==> src/rtl/alu_arbiter.sv <==
// Two-requester ALU front end: arbitrates, executes one op at a time, holds result until accepted.
// Define ALU_ARBITER_FIXED_PRI_EN for fixed priority (requester 0 wins); default is round-robin.
module alu_arbiter #(
    parameter int N = 4
) (
    input  logic           clk,
    input  logic           rst_n,
    input  logic [1:0]     req_valid,
    output logic [1:0]     req_ready,
    input  logic [2*N-1:0] req_a,
    input  logic [2*N-1:0] req_b,
    input  logic [5:0]     req_op,
    output logic [1:0]     rsp_valid,
    input  logic [1:0]     rsp_ready,
    output logic [N-1:0]   rsp_y,
    output logic           rsp_ovf,
    output logic           busy
);

    typedef enum logic [1:0] {
        IDLE = 2'b00,
        EXEC = 2'b01,
        RESP = 2'b10
    } state_t;

    typedef enum logic [2:0] {
        OP_ADD = 3'b000,
        OP_SUB = 3'b001,
        OP_DEC = 3'b010,
        OP_INC = 3'b011,
        OP_NOT = 3'b100,
        OP_AND = 3'b101,
        OP_OR  = 3'b110,
        OP_XOR = 3'b111
    } op_t;

    localparam logic [N-1:0] ONE = {{(N-1){1'b0}}, 1'b1};

    state_t       state_q, state_d;
    logic [N-1:0] a_q, b_q, y_q;
    op_t          op_q;
    logic         owner_q;
    logic         ovf_q;

    logic         pri_sel;
    logic         grant_any;
    logic         grant_idx;

    logic [N:0]   sum_w, diff_w;
    logic [N-1:0] alu_y;
    logic         alu_ovf;

`ifdef ALU_ARBITER_FIXED_PRI_EN
    assign pri_sel = 1'b0;
`else
    logic rr_q;

    // Pointer names the requester that wins the next contention.
    always_ff @(posedge clk or negedge rst_n) begin
        if (!rst_n) begin
            rr_q <= 1'b0;
        end else if (grant_any) begin
            rr_q <= ~grant_idx;
        end
    end

    assign pri_sel = rr_q;
`endif

    // Grants exist only in IDLE and never while reset is held, so req_ready reads 0 under reset.
    always_comb begin
        // NOTE: every output of a combinational block gets a default first, so no path infers a latch.
        grant_any = 1'b0;
        grant_idx = 1'b0;
        if (rst_n && state_q == IDLE) begin
            unique case (req_valid)
                2'b01:   begin grant_any = 1'b1; grant_idx = 1'b0;    end
                2'b10:   begin grant_any = 1'b1; grant_idx = 1'b1;    end
                2'b11:   begin grant_any = 1'b1; grant_idx = pri_sel; end
                default: begin grant_any = 1'b0; grant_idx = 1'b0;    end
            endcase
        end
    end

    assign req_ready = grant_any ? (2'b01 << grant_idx) : 2'b00;

    always_comb begin
        state_d = state_q;
        unique case (state_q)
            IDLE:    if (grant_any) state_d = EXEC;
            EXEC:    state_d = RESP;
            RESP:    if (rsp_ready[owner_q]) state_d = IDLE;
            default: state_d = IDLE;
        endcase
    end

    // Carry and borrow both come from bit N of a zero-extended (N+1)-bit result.
    always_comb begin
        sum_w   = {1'b0, a_q} + {1'b0, b_q};
        diff_w  = {1'b0, a_q} - {1'b0, b_q};
        alu_y   = '0;
        alu_ovf = 1'b0;
        unique case (op_q)
            OP_ADD:  begin alu_y = sum_w[N-1:0];  alu_ovf = sum_w[N];  end
            OP_SUB:  begin alu_y = diff_w[N-1:0]; alu_ovf = diff_w[N]; end
            OP_DEC:  alu_y = a_q - ONE;
            OP_INC:  alu_y = a_q + ONE;
            OP_NOT:  alu_y = ~a_q;
            OP_AND:  alu_y = a_q & b_q;
            OP_OR:   alu_y = a_q | b_q;
            OP_XOR:  alu_y = a_q ^ b_q;
            default: alu_y = '0;
        endcase
    end

    always_ff @(posedge clk or negedge rst_n) begin
        if (!rst_n) begin
            state_q <= IDLE;
            a_q     <= '0;
            b_q     <= '0;
            op_q    <= OP_ADD;
            owner_q <= 1'b0;
            y_q     <= '0;
            ovf_q   <= 1'b0;
        end else begin
            // NOTE: state registers use non-blocking assignments so all flops update from pre-edge values.
            state_q <= state_d;
            if (grant_any) begin
                a_q     <= req_a[grant_idx*N +: N];
                b_q     <= req_b[grant_idx*N +: N];
                op_q    <= op_t'(req_op[grant_idx*3 +: 3]);
                owner_q <= grant_idx;
            end
            if (state_q == EXEC) begin
                y_q   <= alu_y;
                ovf_q <= alu_ovf;
            end
        end
    end

    assign rsp_valid = (state_q == RESP) ? (2'b01 << owner_q) : 2'b00;
    assign rsp_y     = y_q;
    assign rsp_ovf   = ovf_q;
    assign busy      = (state_q != IDLE);

endmodule

==> config.mk <==
export PLATFORM = ihp-sg13g2
export DESIGN_NAME = alu_arbiter
export DESIGN_NICKNAME = d
export VERILOG_FILES = /design/src/rtl/alu_arbiter.sv
export SDC_FILE = /design/constraint.sdc
export NUM_CORES = 1
export LEC_CHECK = 0
export ABC_AREA = 1
export BUFFER_PORTS_ARGS = -buffer_cell sg13g2_buf_2
export CORE_MARGIN = 22
export CORE_UTILIZATION = 57
export DETAILED_ROUTE_END_ITERATION = 8
export PLACE_DENSITY = 0.84
export SYNTH_ARGS = -nofsm -noshare
export SYNTH_HDL_FRONTEND = slang
export SYNTH_SLANG_ARGS = --single-unit
export TNS_END_PERCENT = 5
==> constraint.sdc <==
create_clock -name clk -period 2.2 [get_ports clk]
set_input_delay 0 -clock clk [delete_from_list [all_inputs] [get_ports clk]]
set_output_delay 0 -clock clk [all_outputs]
set_load 0.01 [all_outputs]
# == Word level (Yosys, flattened, before mapping) ==
# Cells that the tools add are included.
# Widths: inputs -> output; s select.
# totals
regBits,20
input_bits,28
wordCells,57
# classes
n_addsub,4
n_mul,1
magnitude_cmp,1
n_eq_ne,14
shift,5
muxes,13
n_bitwise,5
n_reduce_logical,6
# ops
cell,n
$pmux 4 s8,1
$shiftx 8x4->4,2
$eq 3x3->1 const B,4
$mux 2,4
$eq 2x2->1 const B,3
$eq 3x2->1 const B,2
$pmux 2 s3,1
$shiftx 6x4->3,1
$add 4x4->5,1
$mux 1,5
$sub 4x4->5,1
$add 4x1->4 const B,1
$and 4x4->4,1
$eq 2x1->1 const B,2
$ne 2x2->1 const B,2
$not 4->4,1
$or 4x4->4,1
$pmux 1 s2,2
$shl 1x1->2 const A,2
$sub 4x1->4 const B,1
$xor 4x4->4,1
$eq 3x1->1 const B,1
$logic_not 3->1,1
$mul 1x2->3 const B,1
7 further kinds,7

# == Logic depth before layout (Yosys ltp) ==
# Gate-level depths: netlist of run 1.
# depth
depth_word,6
mapped_depth,12
depth_no_buf,12

# == Least setup slack after synthesis of run 1 ==
# OpenSTA, ideal clock, no wires.
# synth_path
path_type,reg2reg
start,register op_q[1]
end,register y_q[3] (netlist: rsp_y[3])
t_arrival_ns,0.850
required_ns,2.082
path_slack_ns,1.232
path_stages_with_launch,12
synth_period_minus_slack_ns,0.968
path_cell_list,dfrbpq_1 nand2_2 nor2_2 nor2_2 inv_1 o21ai_1 nand2b_2 nand3_1 nand2_1 nor2_1 nor2_2 nor2b_2
# synth_between
elab_chain_len,2
elab_cells_between_ends,9
# synth_rtl
element,line_no,text
from (decl),41,op_t op_q;
from (signal assigned),131,op_q <= op_t'(req_op[grant_idx*3 +: 3]);
$eq 3x3->1 (tied with other cells),103,unique case (op_q)
$pmux 4 s8 (*),103,
to (signal assigned),135,y_q <= alu_y;
to (decl),40,"logic [N-1:0] a_q, b_q, y_q;"
# Mark *: on every way between the ends. The rest lies on a longest branch, timed or not.
# A chain may end at the register's enable or synchronous reset.

# == Final worst setup path of run 1 ==
# layout_path
start,register state_q[1]
end,register b_q[2]
# layout_between
elab_chain_len,4
elab_cells_between_ends,5
# layout_rtl
element,line_no,text
from (decl),39,"state_t state_q, state_d;"
from (signal assigned),127,state_q <= state_d;
$logic_not 2->1 (*),75,if (rst_n && state_q == IDLE) begin
$logic_and 1x1->1 (*),75,
$mux 1,75,
$shiftx 8x4->4,130,b_q <= req_b[grant_idx*N +: N];
to (signal assigned),130,
to (decl),40,
# Marked as above.

==> results by group, run 1 <==
Global routing
  • Via count of the first global-routing pass: 1463
  • Leftover overflow at the end of global routing: 0
  • Number of antenna violations at the first check in global routing: 0
  • Global Route Usage Sum: 6.34%
  • Wire length of the first global-routing pass: 8630 um
  • Pin count of the biggest net entering global routing: 9

Worst hold path
  • Type of the tightest min-delay check: in -> reg
  • Cell count of the worst hold path: 3
  • Worst Hold End: a_q[1]
  • Hold Startpoint: req_a[5]

Detailed routing
  • Router iterations before antenna repair: 4
  • DRC: 0
  • Per-cell routed wire length: 21.3 um
  • Metal3 WL post-DR: 2470 um
  • Via total after detailed routing: 1551
  • Total wire length after detailed routing: 5630 um
  • Wire length on Metal2: 2780 um
  • Routed Metal4 length: 376 um
  • Violation count after the first detailed-routing iteration: 102
  • Number of antenna-violating nets in the routed design: 0
  • Highest Signal Layer: Metal4
  • Average vias per placed instance: 5.88

Timing
  • Slew @ Worst Pin: 0.371 ns
  • Post-layout min period: 1.51 ns
  • Final hold vios: 0
  • Total Negative Setup Slacks: 0 ns
  • Setup slack after layout: 0.688 ns
  • Count of endpoints failing setup in the final report: 0
  • Final number of max-transition violations: 0
  • Number of max-fanout violations in the final report: 0
  • Unrepaired setup endpoints after global routing: false
  • Worst Skew: 0.00789 ns
  • Fmax: 0.661 GHz
  • Tcrit/Tclk final: 68.7%
  • Max-Slew Margin vs Limit: 85.2%

Placement
  • Routability cong.: 0.550
  • Port Buffer Count: 37
  • Setup Slack @ Placement: 1.09 ns
  • Sum of net half-perimeters after detailed placement: 4180 um

Clock network
  • Count of hold buffers inserted by post-cts repair: 13
  • Number of clock buffers inserted by TritonCTS: 5
  • Clock-pin slew reported for the worst setup and hold paths after clock tree synthesis: 0.06 ns
  • Post-CTS Setup Bufs: 0
  • Deepest level of the CTS H-tree: 2
  • Clock net sink count: 20
  • Maximum clock path buffer count: 2
  • Clock tree from TritonCTS: done
  • Root Driver: sg13g2_buf_2
  • Worst-Skew Late Latency: 0.20 ns
  • Number of instances resized during post-cts repair: 0

Critical path
  • Number of cell instances on the worst register-to-register path: 9
  • Setup slack of the most critical reg-to-reg path: 0.69 ns
  • Critical path startpoint: state_q[1]
  • Critical path required time: 2.28 ns
  • Critical-path maximum fanout: 7
  • Critical path class: reg -> reg
  • Maximum cell stage delay along the critical path: 0.39 ns
  • Endpoint type of the worst setup path: flip-flop
  • Endpoint of the lowest-slack register-to-register path: b_q[2]
  • Startpoint of the most critical register-to-register path: state_q[1]
  • Critical-path cell with the highest stage delay: sg13g2_dlygate4sd3_1
  • Cell class contributing the biggest share of worst-path delay: buffers and inverters
  • Critical path launch point type: flip-flop
  • Arrival time at the worst endpoint: 1.60 ns
  • Buffer and inverter count on the worst path: 4
  • Cells along the critical path: inv_2, nand2_2, nor2b_2, o21ai_1, nor2_2, inv_2, buf_1, o21ai_1, dlygate4sd3_1

Final layout
  • Commonest non-fill, non-tap cells in the layout: sg13g2_buf_2, sg13g2_inv_1, sg13g2_nand2_1
  • Most common cell after layout, fill and taps aside: sg13g2_buf_2
  • Layout Area Growth over Synthesis: 25.6%
  • Antenna diodes: 0
  • Final #Nets: 294
  • Seq. cell area: 980 um2
  • Filler cells: 201
  • Multi-input logic area: 1310 um2
  • Fraction of layout cells with a size suffix above 1: 26.5%

Power
  • Switching share of total power: 38.0%
  • Total power divided by cell area: 571 nW/um2
  • Switch Pwr: 0.698 mW
  • Share of power burned in registers: 46.5%
  • Leakage dissipation: 88.9 nW
  • Logic pwr share: 47.0%
  • Peak supply drop: 6.97 mV
  • Share of power burned in the clock network: 6.4%
  • Total internal power: 1.14 mW

Logic synthesis
  • Post-synthesis instance total: 204
  • Total of flip-flops plus latches after synthesis: 20
  • Synth area leader: sg13g2_dfrbpq_1
  • Synth Net Count: 232
  • Area share of the leading cell type in the synthesized netlist: 38.3%
  • Count of synthesis-stage warnings from yosys: 1
  • Synth top area cells: sg13g2_dfrbpq_1, sg13g2_o21ai_1, sg13g2_nand2_1, sg13g2_inv_1, sg13g2_a22oi_1
  • Sequential fraction of the synthesis area: 38.3%
  • Average footprint of a synthesized cell: 12.6 um2
  • Distinct cell type count after synthesis: 25
  • Syn Std Cell Area: 2560 um2

Floorplan
  • FP Rows: 17
  • Die area: 12300 um2
  • Width of the die: 111 um
  • Tap Cells: 0
  • Starting density of the core: 59.8%
  • Standard cell core area: 4290 um2
  • I/O pins: 38
  • Overall die height: 111 um

Outcome
  • Status: finished clean

Flow run
  • Max-Cap Viols: 0
layer usage:
layer   GRT usage (%)  up-vias
Metal1              -      793
Metal2           15.5      698
Metal4          0.118        0
Metal3           10.4       60
Metal5              0        -
worst min-delay path, stage by stage:
cell and delay (ns):
sg13g2_buf_2 0.05, sg13g2_a22oi_1 0.05, sg13g2_o21ai_1 0.04
stage by stage:
| step | cell area, um2 | util, % | hold slack (ns) | power (mW) | cells |
|---|---|---|---|---|---|
| final | 3220 | 75.1 | 0.00971 | 1.84 | 264 |
| after global routing | 3220 | 75.1 | 0.00102 | 1.98 | 264 |
| after CTS | 3150 | 73.6 | 0.00101 | 1.83 | 260 |
| after detailed placement | 2900 | 67.5 | 0.177 | 1.67 | 242 |
| after global placement | 2900 | 67.5 | 0.177 | 1.65 | 242 |
| after floorplan | 2560 | - | 0.0970 | 1.46 | 204 |
worst max path at each step:
stage	endpoint	slack, ns	cells after the start
2_1_floorplan	rsp_y[3]	1.23	11
3_5_place_dp	a_q[1]	1.09	8
3_3_place_gp	b_q[3]	1.12	8
5_1_grt	b_q[2]	0.55	9
6_report	b_q[2]	0.69	9
4_1_cts	b_q[2]	0.72	9
final cells by class:
| type | count | area share, % |
|---|---|---|
| inverters | 41 | 7.33 |
| multi-input cells | 139 | 40.6 |
| repair buffers | 59 | 20.2 |
| flip-flops and latches | 20 | 30.4 |
| clock buffers | 5 | 1.41 |
sequential cells by signal, summed over array words and instances (netlist names):
signal and flops:
op_q 3, a_q 4, rsp_y 4, rsp_ovf 1, b_q 4, owner_q 1, state_q 2, pri_sel 1
power groups by stage:
stage | logic, mW | registers [mW] | clock network, mW
after floorplan | 0.624 | 0.837 | 0
after global placement | 0.800 | 0.854 | 0
after detailed placement | 0.815 | 0.859 | 0
after CTS | 0.852 | 0.851 | 0.123
after global routing | 0.972 | 0.870 | 0.135
final | 0.865 | 0.855 | 0.119
Yosys cell counts (all sizes together):
cell and n:
nor2 21, nand2b 5, buf 4, a21oi 11
a21o 1, inv 41, xnor2 3, nor2b 5
a22oi 16, dfrbpq 20, nand2 36, xor2 2
and3 1, nand3 9, nor3 7, o21ai 22
cells by family after synthesis:
family | after synthesis | synth area share (%)
xor+xnor | 5 | 2.83
compound gates | 50 | 19.2
buf+inv | 45 | 10.7
flops | 20 | 38.3
simple gates | 84 | 29.0
No activity file was read; power rests on OpenSTA's default activity.
==> inputs of run 2 (changes only) <==
--- a/config.mk
+++ b/config.mk
@@ -8,9 +8,9 @@
 export ABC_AREA = 1
 export BUFFER_PORTS_ARGS = -buffer_cell sg13g2_buf_2
 export CORE_MARGIN = 22
-export CORE_UTILIZATION = 57
+export CORE_UTILIZATION = 55
 export DETAILED_ROUTE_END_ITERATION = 8
-export PLACE_DENSITY = 0.84
+export PLACE_DENSITY = 0.82
 export SYNTH_ARGS = -nofsm -noshare
 export SYNTH_HDL_FRONTEND = slang
 export SYNTH_SLANG_ARGS = --single-unit
==> constraint.sdc (replaced) <==
create_clock -name clk -period 1.4 [get_ports clk]
set_input_delay 0 -clock clk [delete_from_list [all_inputs] [get_ports clk]]
set_output_delay 0 -clock clk [all_outputs]
set_load 0.01 [all_outputs]
==> run 2 against run 1 <==
  * Critical endpoint is now rsp_y[3]
  * Design area fell by 3.0%
  * Critical path depth rose by 1
  * Via count fell by 3.3%
  * Largest power group is now registers
  * Critical path type unchanged
==> results by group, run 2 (synthesis gave the netlist of run 1 again) <==
Timing
  • Number of max-fanout violations in the final report: 0 (unchanged)
  • Fmax: 0.857 GHz (+30%)
  • Total Negative Setup Slacks: 0 ns (unchanged)
  • Slew @ Worst Pin: 0.328 ns (-0.0429 ns)
  • Final hold vios: 0 (unchanged)
  • Unrepaired setup endpoints after global routing: false
  • Worst Skew: 0.00346 ns (-0.00443 ns)
  • Post-layout min period: 1.17 ns (-0.345 ns)
  • Max-Slew Margin vs Limit: 86.9% (+1.7 points)
  • Final number of max-transition violations: 0 (unchanged)
  • Tcrit/Tclk final: 83.4% (+15 points)
  • Count of endpoints failing setup in the final report: 0 (unchanged)

Flow run
  • Max-Cap Viols: 0 (unchanged)

Critical path
  • Critical-path cell with the highest stage delay: sg13g2_dfrbpq_1
  • Critical path class: reg -> reg
  • Maximum cell stage delay along the critical path: 0.29 ns (-0.10 ns)
  • Cells along the critical path: nand2_2, nor2_2, nor2_2, inv_1, o21ai_1, nand2b_2, a21oi_1, nor2_1, nor2_2, nor2b_2
  • Endpoint type of the worst setup path: flip-flop
  • Most common cell type on the critical path: sg13g2_nor2_2
  • Critical-path maximum fanout: 8 (+1)
  • Critical path required time: 1.47 ns (-0.81 ns)
  • Arrival time at the worst endpoint: 1.24 ns (-0.36 ns)
  • Startpoint of the most critical register-to-register path: op_q[1]
  • Critical path launch point type: flip-flop
  • Critical path startpoint: op_q[1]

Clock network
  • Root Driver: sg13g2_buf_2
  • Maximum clock path buffer count: 2 (unchanged)
  • Deepest level of the CTS H-tree: 2 (unchanged)
  • Clock tree from TritonCTS: done
  • Clock net sink count: 20 (unchanged)
  • Worst-Skew Late Latency: 0.19 ns (about the same)
  • Number of clock buffers inserted by TritonCTS: 5 (unchanged)
  • Clock-pin slew reported for the worst setup and hold paths after clock tree synthesis: 0.06 ns (about the same)

Placement
  • Sum of net half-perimeters after detailed placement: 4150 um (-0.73%)
  • Total placed cells including tap cells: 242 (unchanged)
  • Routability cong.: 0.544 (-1.0%)
  • Port Buffer Count: 37 (unchanged)

Floorplan
  • I/O pins: 38 (unchanged)
  • Standard cell core area: 4380 um2 (+2.2%)
  • Die area: 12600 um2 (+2.2%)
  • Width of the die: 112 um (+1.1%)
  • Tap Cells: 0 (unchanged)
  • FP Rows: 17 (unchanged)
  • Overall die height: 112 um (+1.1%)
  • Starting density of the core: 58.5% (-1.3 points)

Global routing
  • Via count of the first global-routing pass: 1395 (-4.6%)
  • Metal4 Resource Use GR: 0% (-0.12 points)
  • Metal3 usage: 9.02% (-1.3 points)
  • Busiest metal layer after global routing: Metal2
  • Global Route Usage Sum: 6.12% (-0.23 points)
  • Wire length of the first global-routing pass: 8500 um (-1.5%)
  • Leftover overflow at the end of global routing: 0 (unchanged)
  • Number of antenna violations at the first check in global routing: 0 (unchanged)
  • Metal2 Track Usage GR: 16.4% (+0.88 points)
  • Pin count of the biggest net entering global routing: 9 (unchanged)

Final layout
  • Filler cells: 208 (+3.5%)
  • Final #Nets: 288 (-2.0%)
  • Antenna diodes: 0 (unchanged)
  • Non-filler cells in the finished layout: 258 (-2.3%)
  • Layout Area Growth over Synthesis: 21.8%
  • Commonest non-fill, non-tap cells in the layout: sg13g2_buf_2, sg13g2_inv_1, sg13g2_nand2_1
  • Fraction of layout cells with a size suffix above 1: 27.1% (+0.62 points)
  • Most common cell after layout, fill and taps aside: sg13g2_buf_2

Detailed routing
  • Via total after detailed routing: 1500 (-3.3%)
  • DRC: 0 (unchanged)
  • Per-cell routed wire length: 21.4 um (+0.20%)
  • Number of antenna-violating nets in the routed design: 0 (unchanged)
  • Average vias per placed instance: 5.81 (-1.0%)
  • Total wire length after detailed routing: 5520 um (-2.1%)
  • Router iterations before antenna repair: 4 (unchanged)
  • Violation count after the first detailed-routing iteration: 102 (unchanged)

Worst hold path
  • Type of the tightest min-delay check: in -> reg
  • Hold Startpoint: req_b[6]

Outcome
  • Status: finished clean

Power
  • Peak supply drop: 11.6 mV (+66%)
  • Power consumption: 2.86 mW (+56%)
  • Leakage dissipation: 102 nW (+14%)
  • Total power divided by cell area: 918 nW/um2 (+61%)
[run 2: changes by cell type in the layout (fill, tap and decap cells not counted), sizes merged]
cell / delta
dlygate4sd3: -6
[run 2: report_power, final]
part / switching [mW] / internal, mW / total [mW]
clock network: 0.121 / 0.0713 / 0.193
logic: 0.794 / 0.540 / 1.33
registers: 0.196 / 1.14 / 1.34
[run 2: final timing paths]
kind                            end  slack [ns]  depth (start not counted)
min                          b_q[2]       0.006                          3
max                        rsp_y[3]        0.23                         10
min in group asynchronous   pri_sel        0.05                          1
max reg2reg                rsp_y[3]        0.23                         10
max in group asynchronous  rsp_y[1]        0.83                          3
min reg2reg                rsp_y[0]        0.30                          2
[run 2: routing by layer]
layer / share of wire [%] / vias to the layer above / wire length, um
Metal5: 0.15 / - / 8
Metal4: 3.2 / 4 / 175
Metal3: 44 / 38 / 2400
Metal2: 53 / 675 / 2930
Metal1: - / 783 / -
[run 2: through the flow]
step                setup slack [ns]  hold slack [ns]  cell area, um2  utilization (%)
finish                         0.233          0.00634            3120             71.3
detailed placement             0.282            0.176            2900             66.1
global route                   0.125          0.00130            3120             71.3
CTS                            0.255          0.00561            3120             71.3
global placement               0.292            0.176            2900             66.1
floorplan                      0.432           0.0970            2560                -
[run 2: cell type report]
class	count	area [um2]	share of cell area, %
Multi-Input combinational cell	139	1310	41.9
Timing Repair Buffer	53	552	17.7
Clock buffer	5	45.4	1.45
Sequential cell	20	980	31.4
Inverter	41	236	7.56
[run 2: repair_timing]
| action | 4_1_cts | 5_1_grt |
|---|---|---|
| hold buffers | 11 | 0 |
| hold endpoints to repair | 11 | 0 |
| endpoints found under the setup margin | 0 | 0 |
| gates resized for setup | 0 | 0 |
| setup buffers | 0 | 0 |
[run 2: worst max-delay path, delay by kind of cell (launching register included)]
family / cells / cell delay [ns]
AOI/OAI and AO/OA: 2 / 0.16
buffers and inverters: 1 / 0.03
DFF: 1 / 0.29
and+or+nand+nor: 7 / 0.57
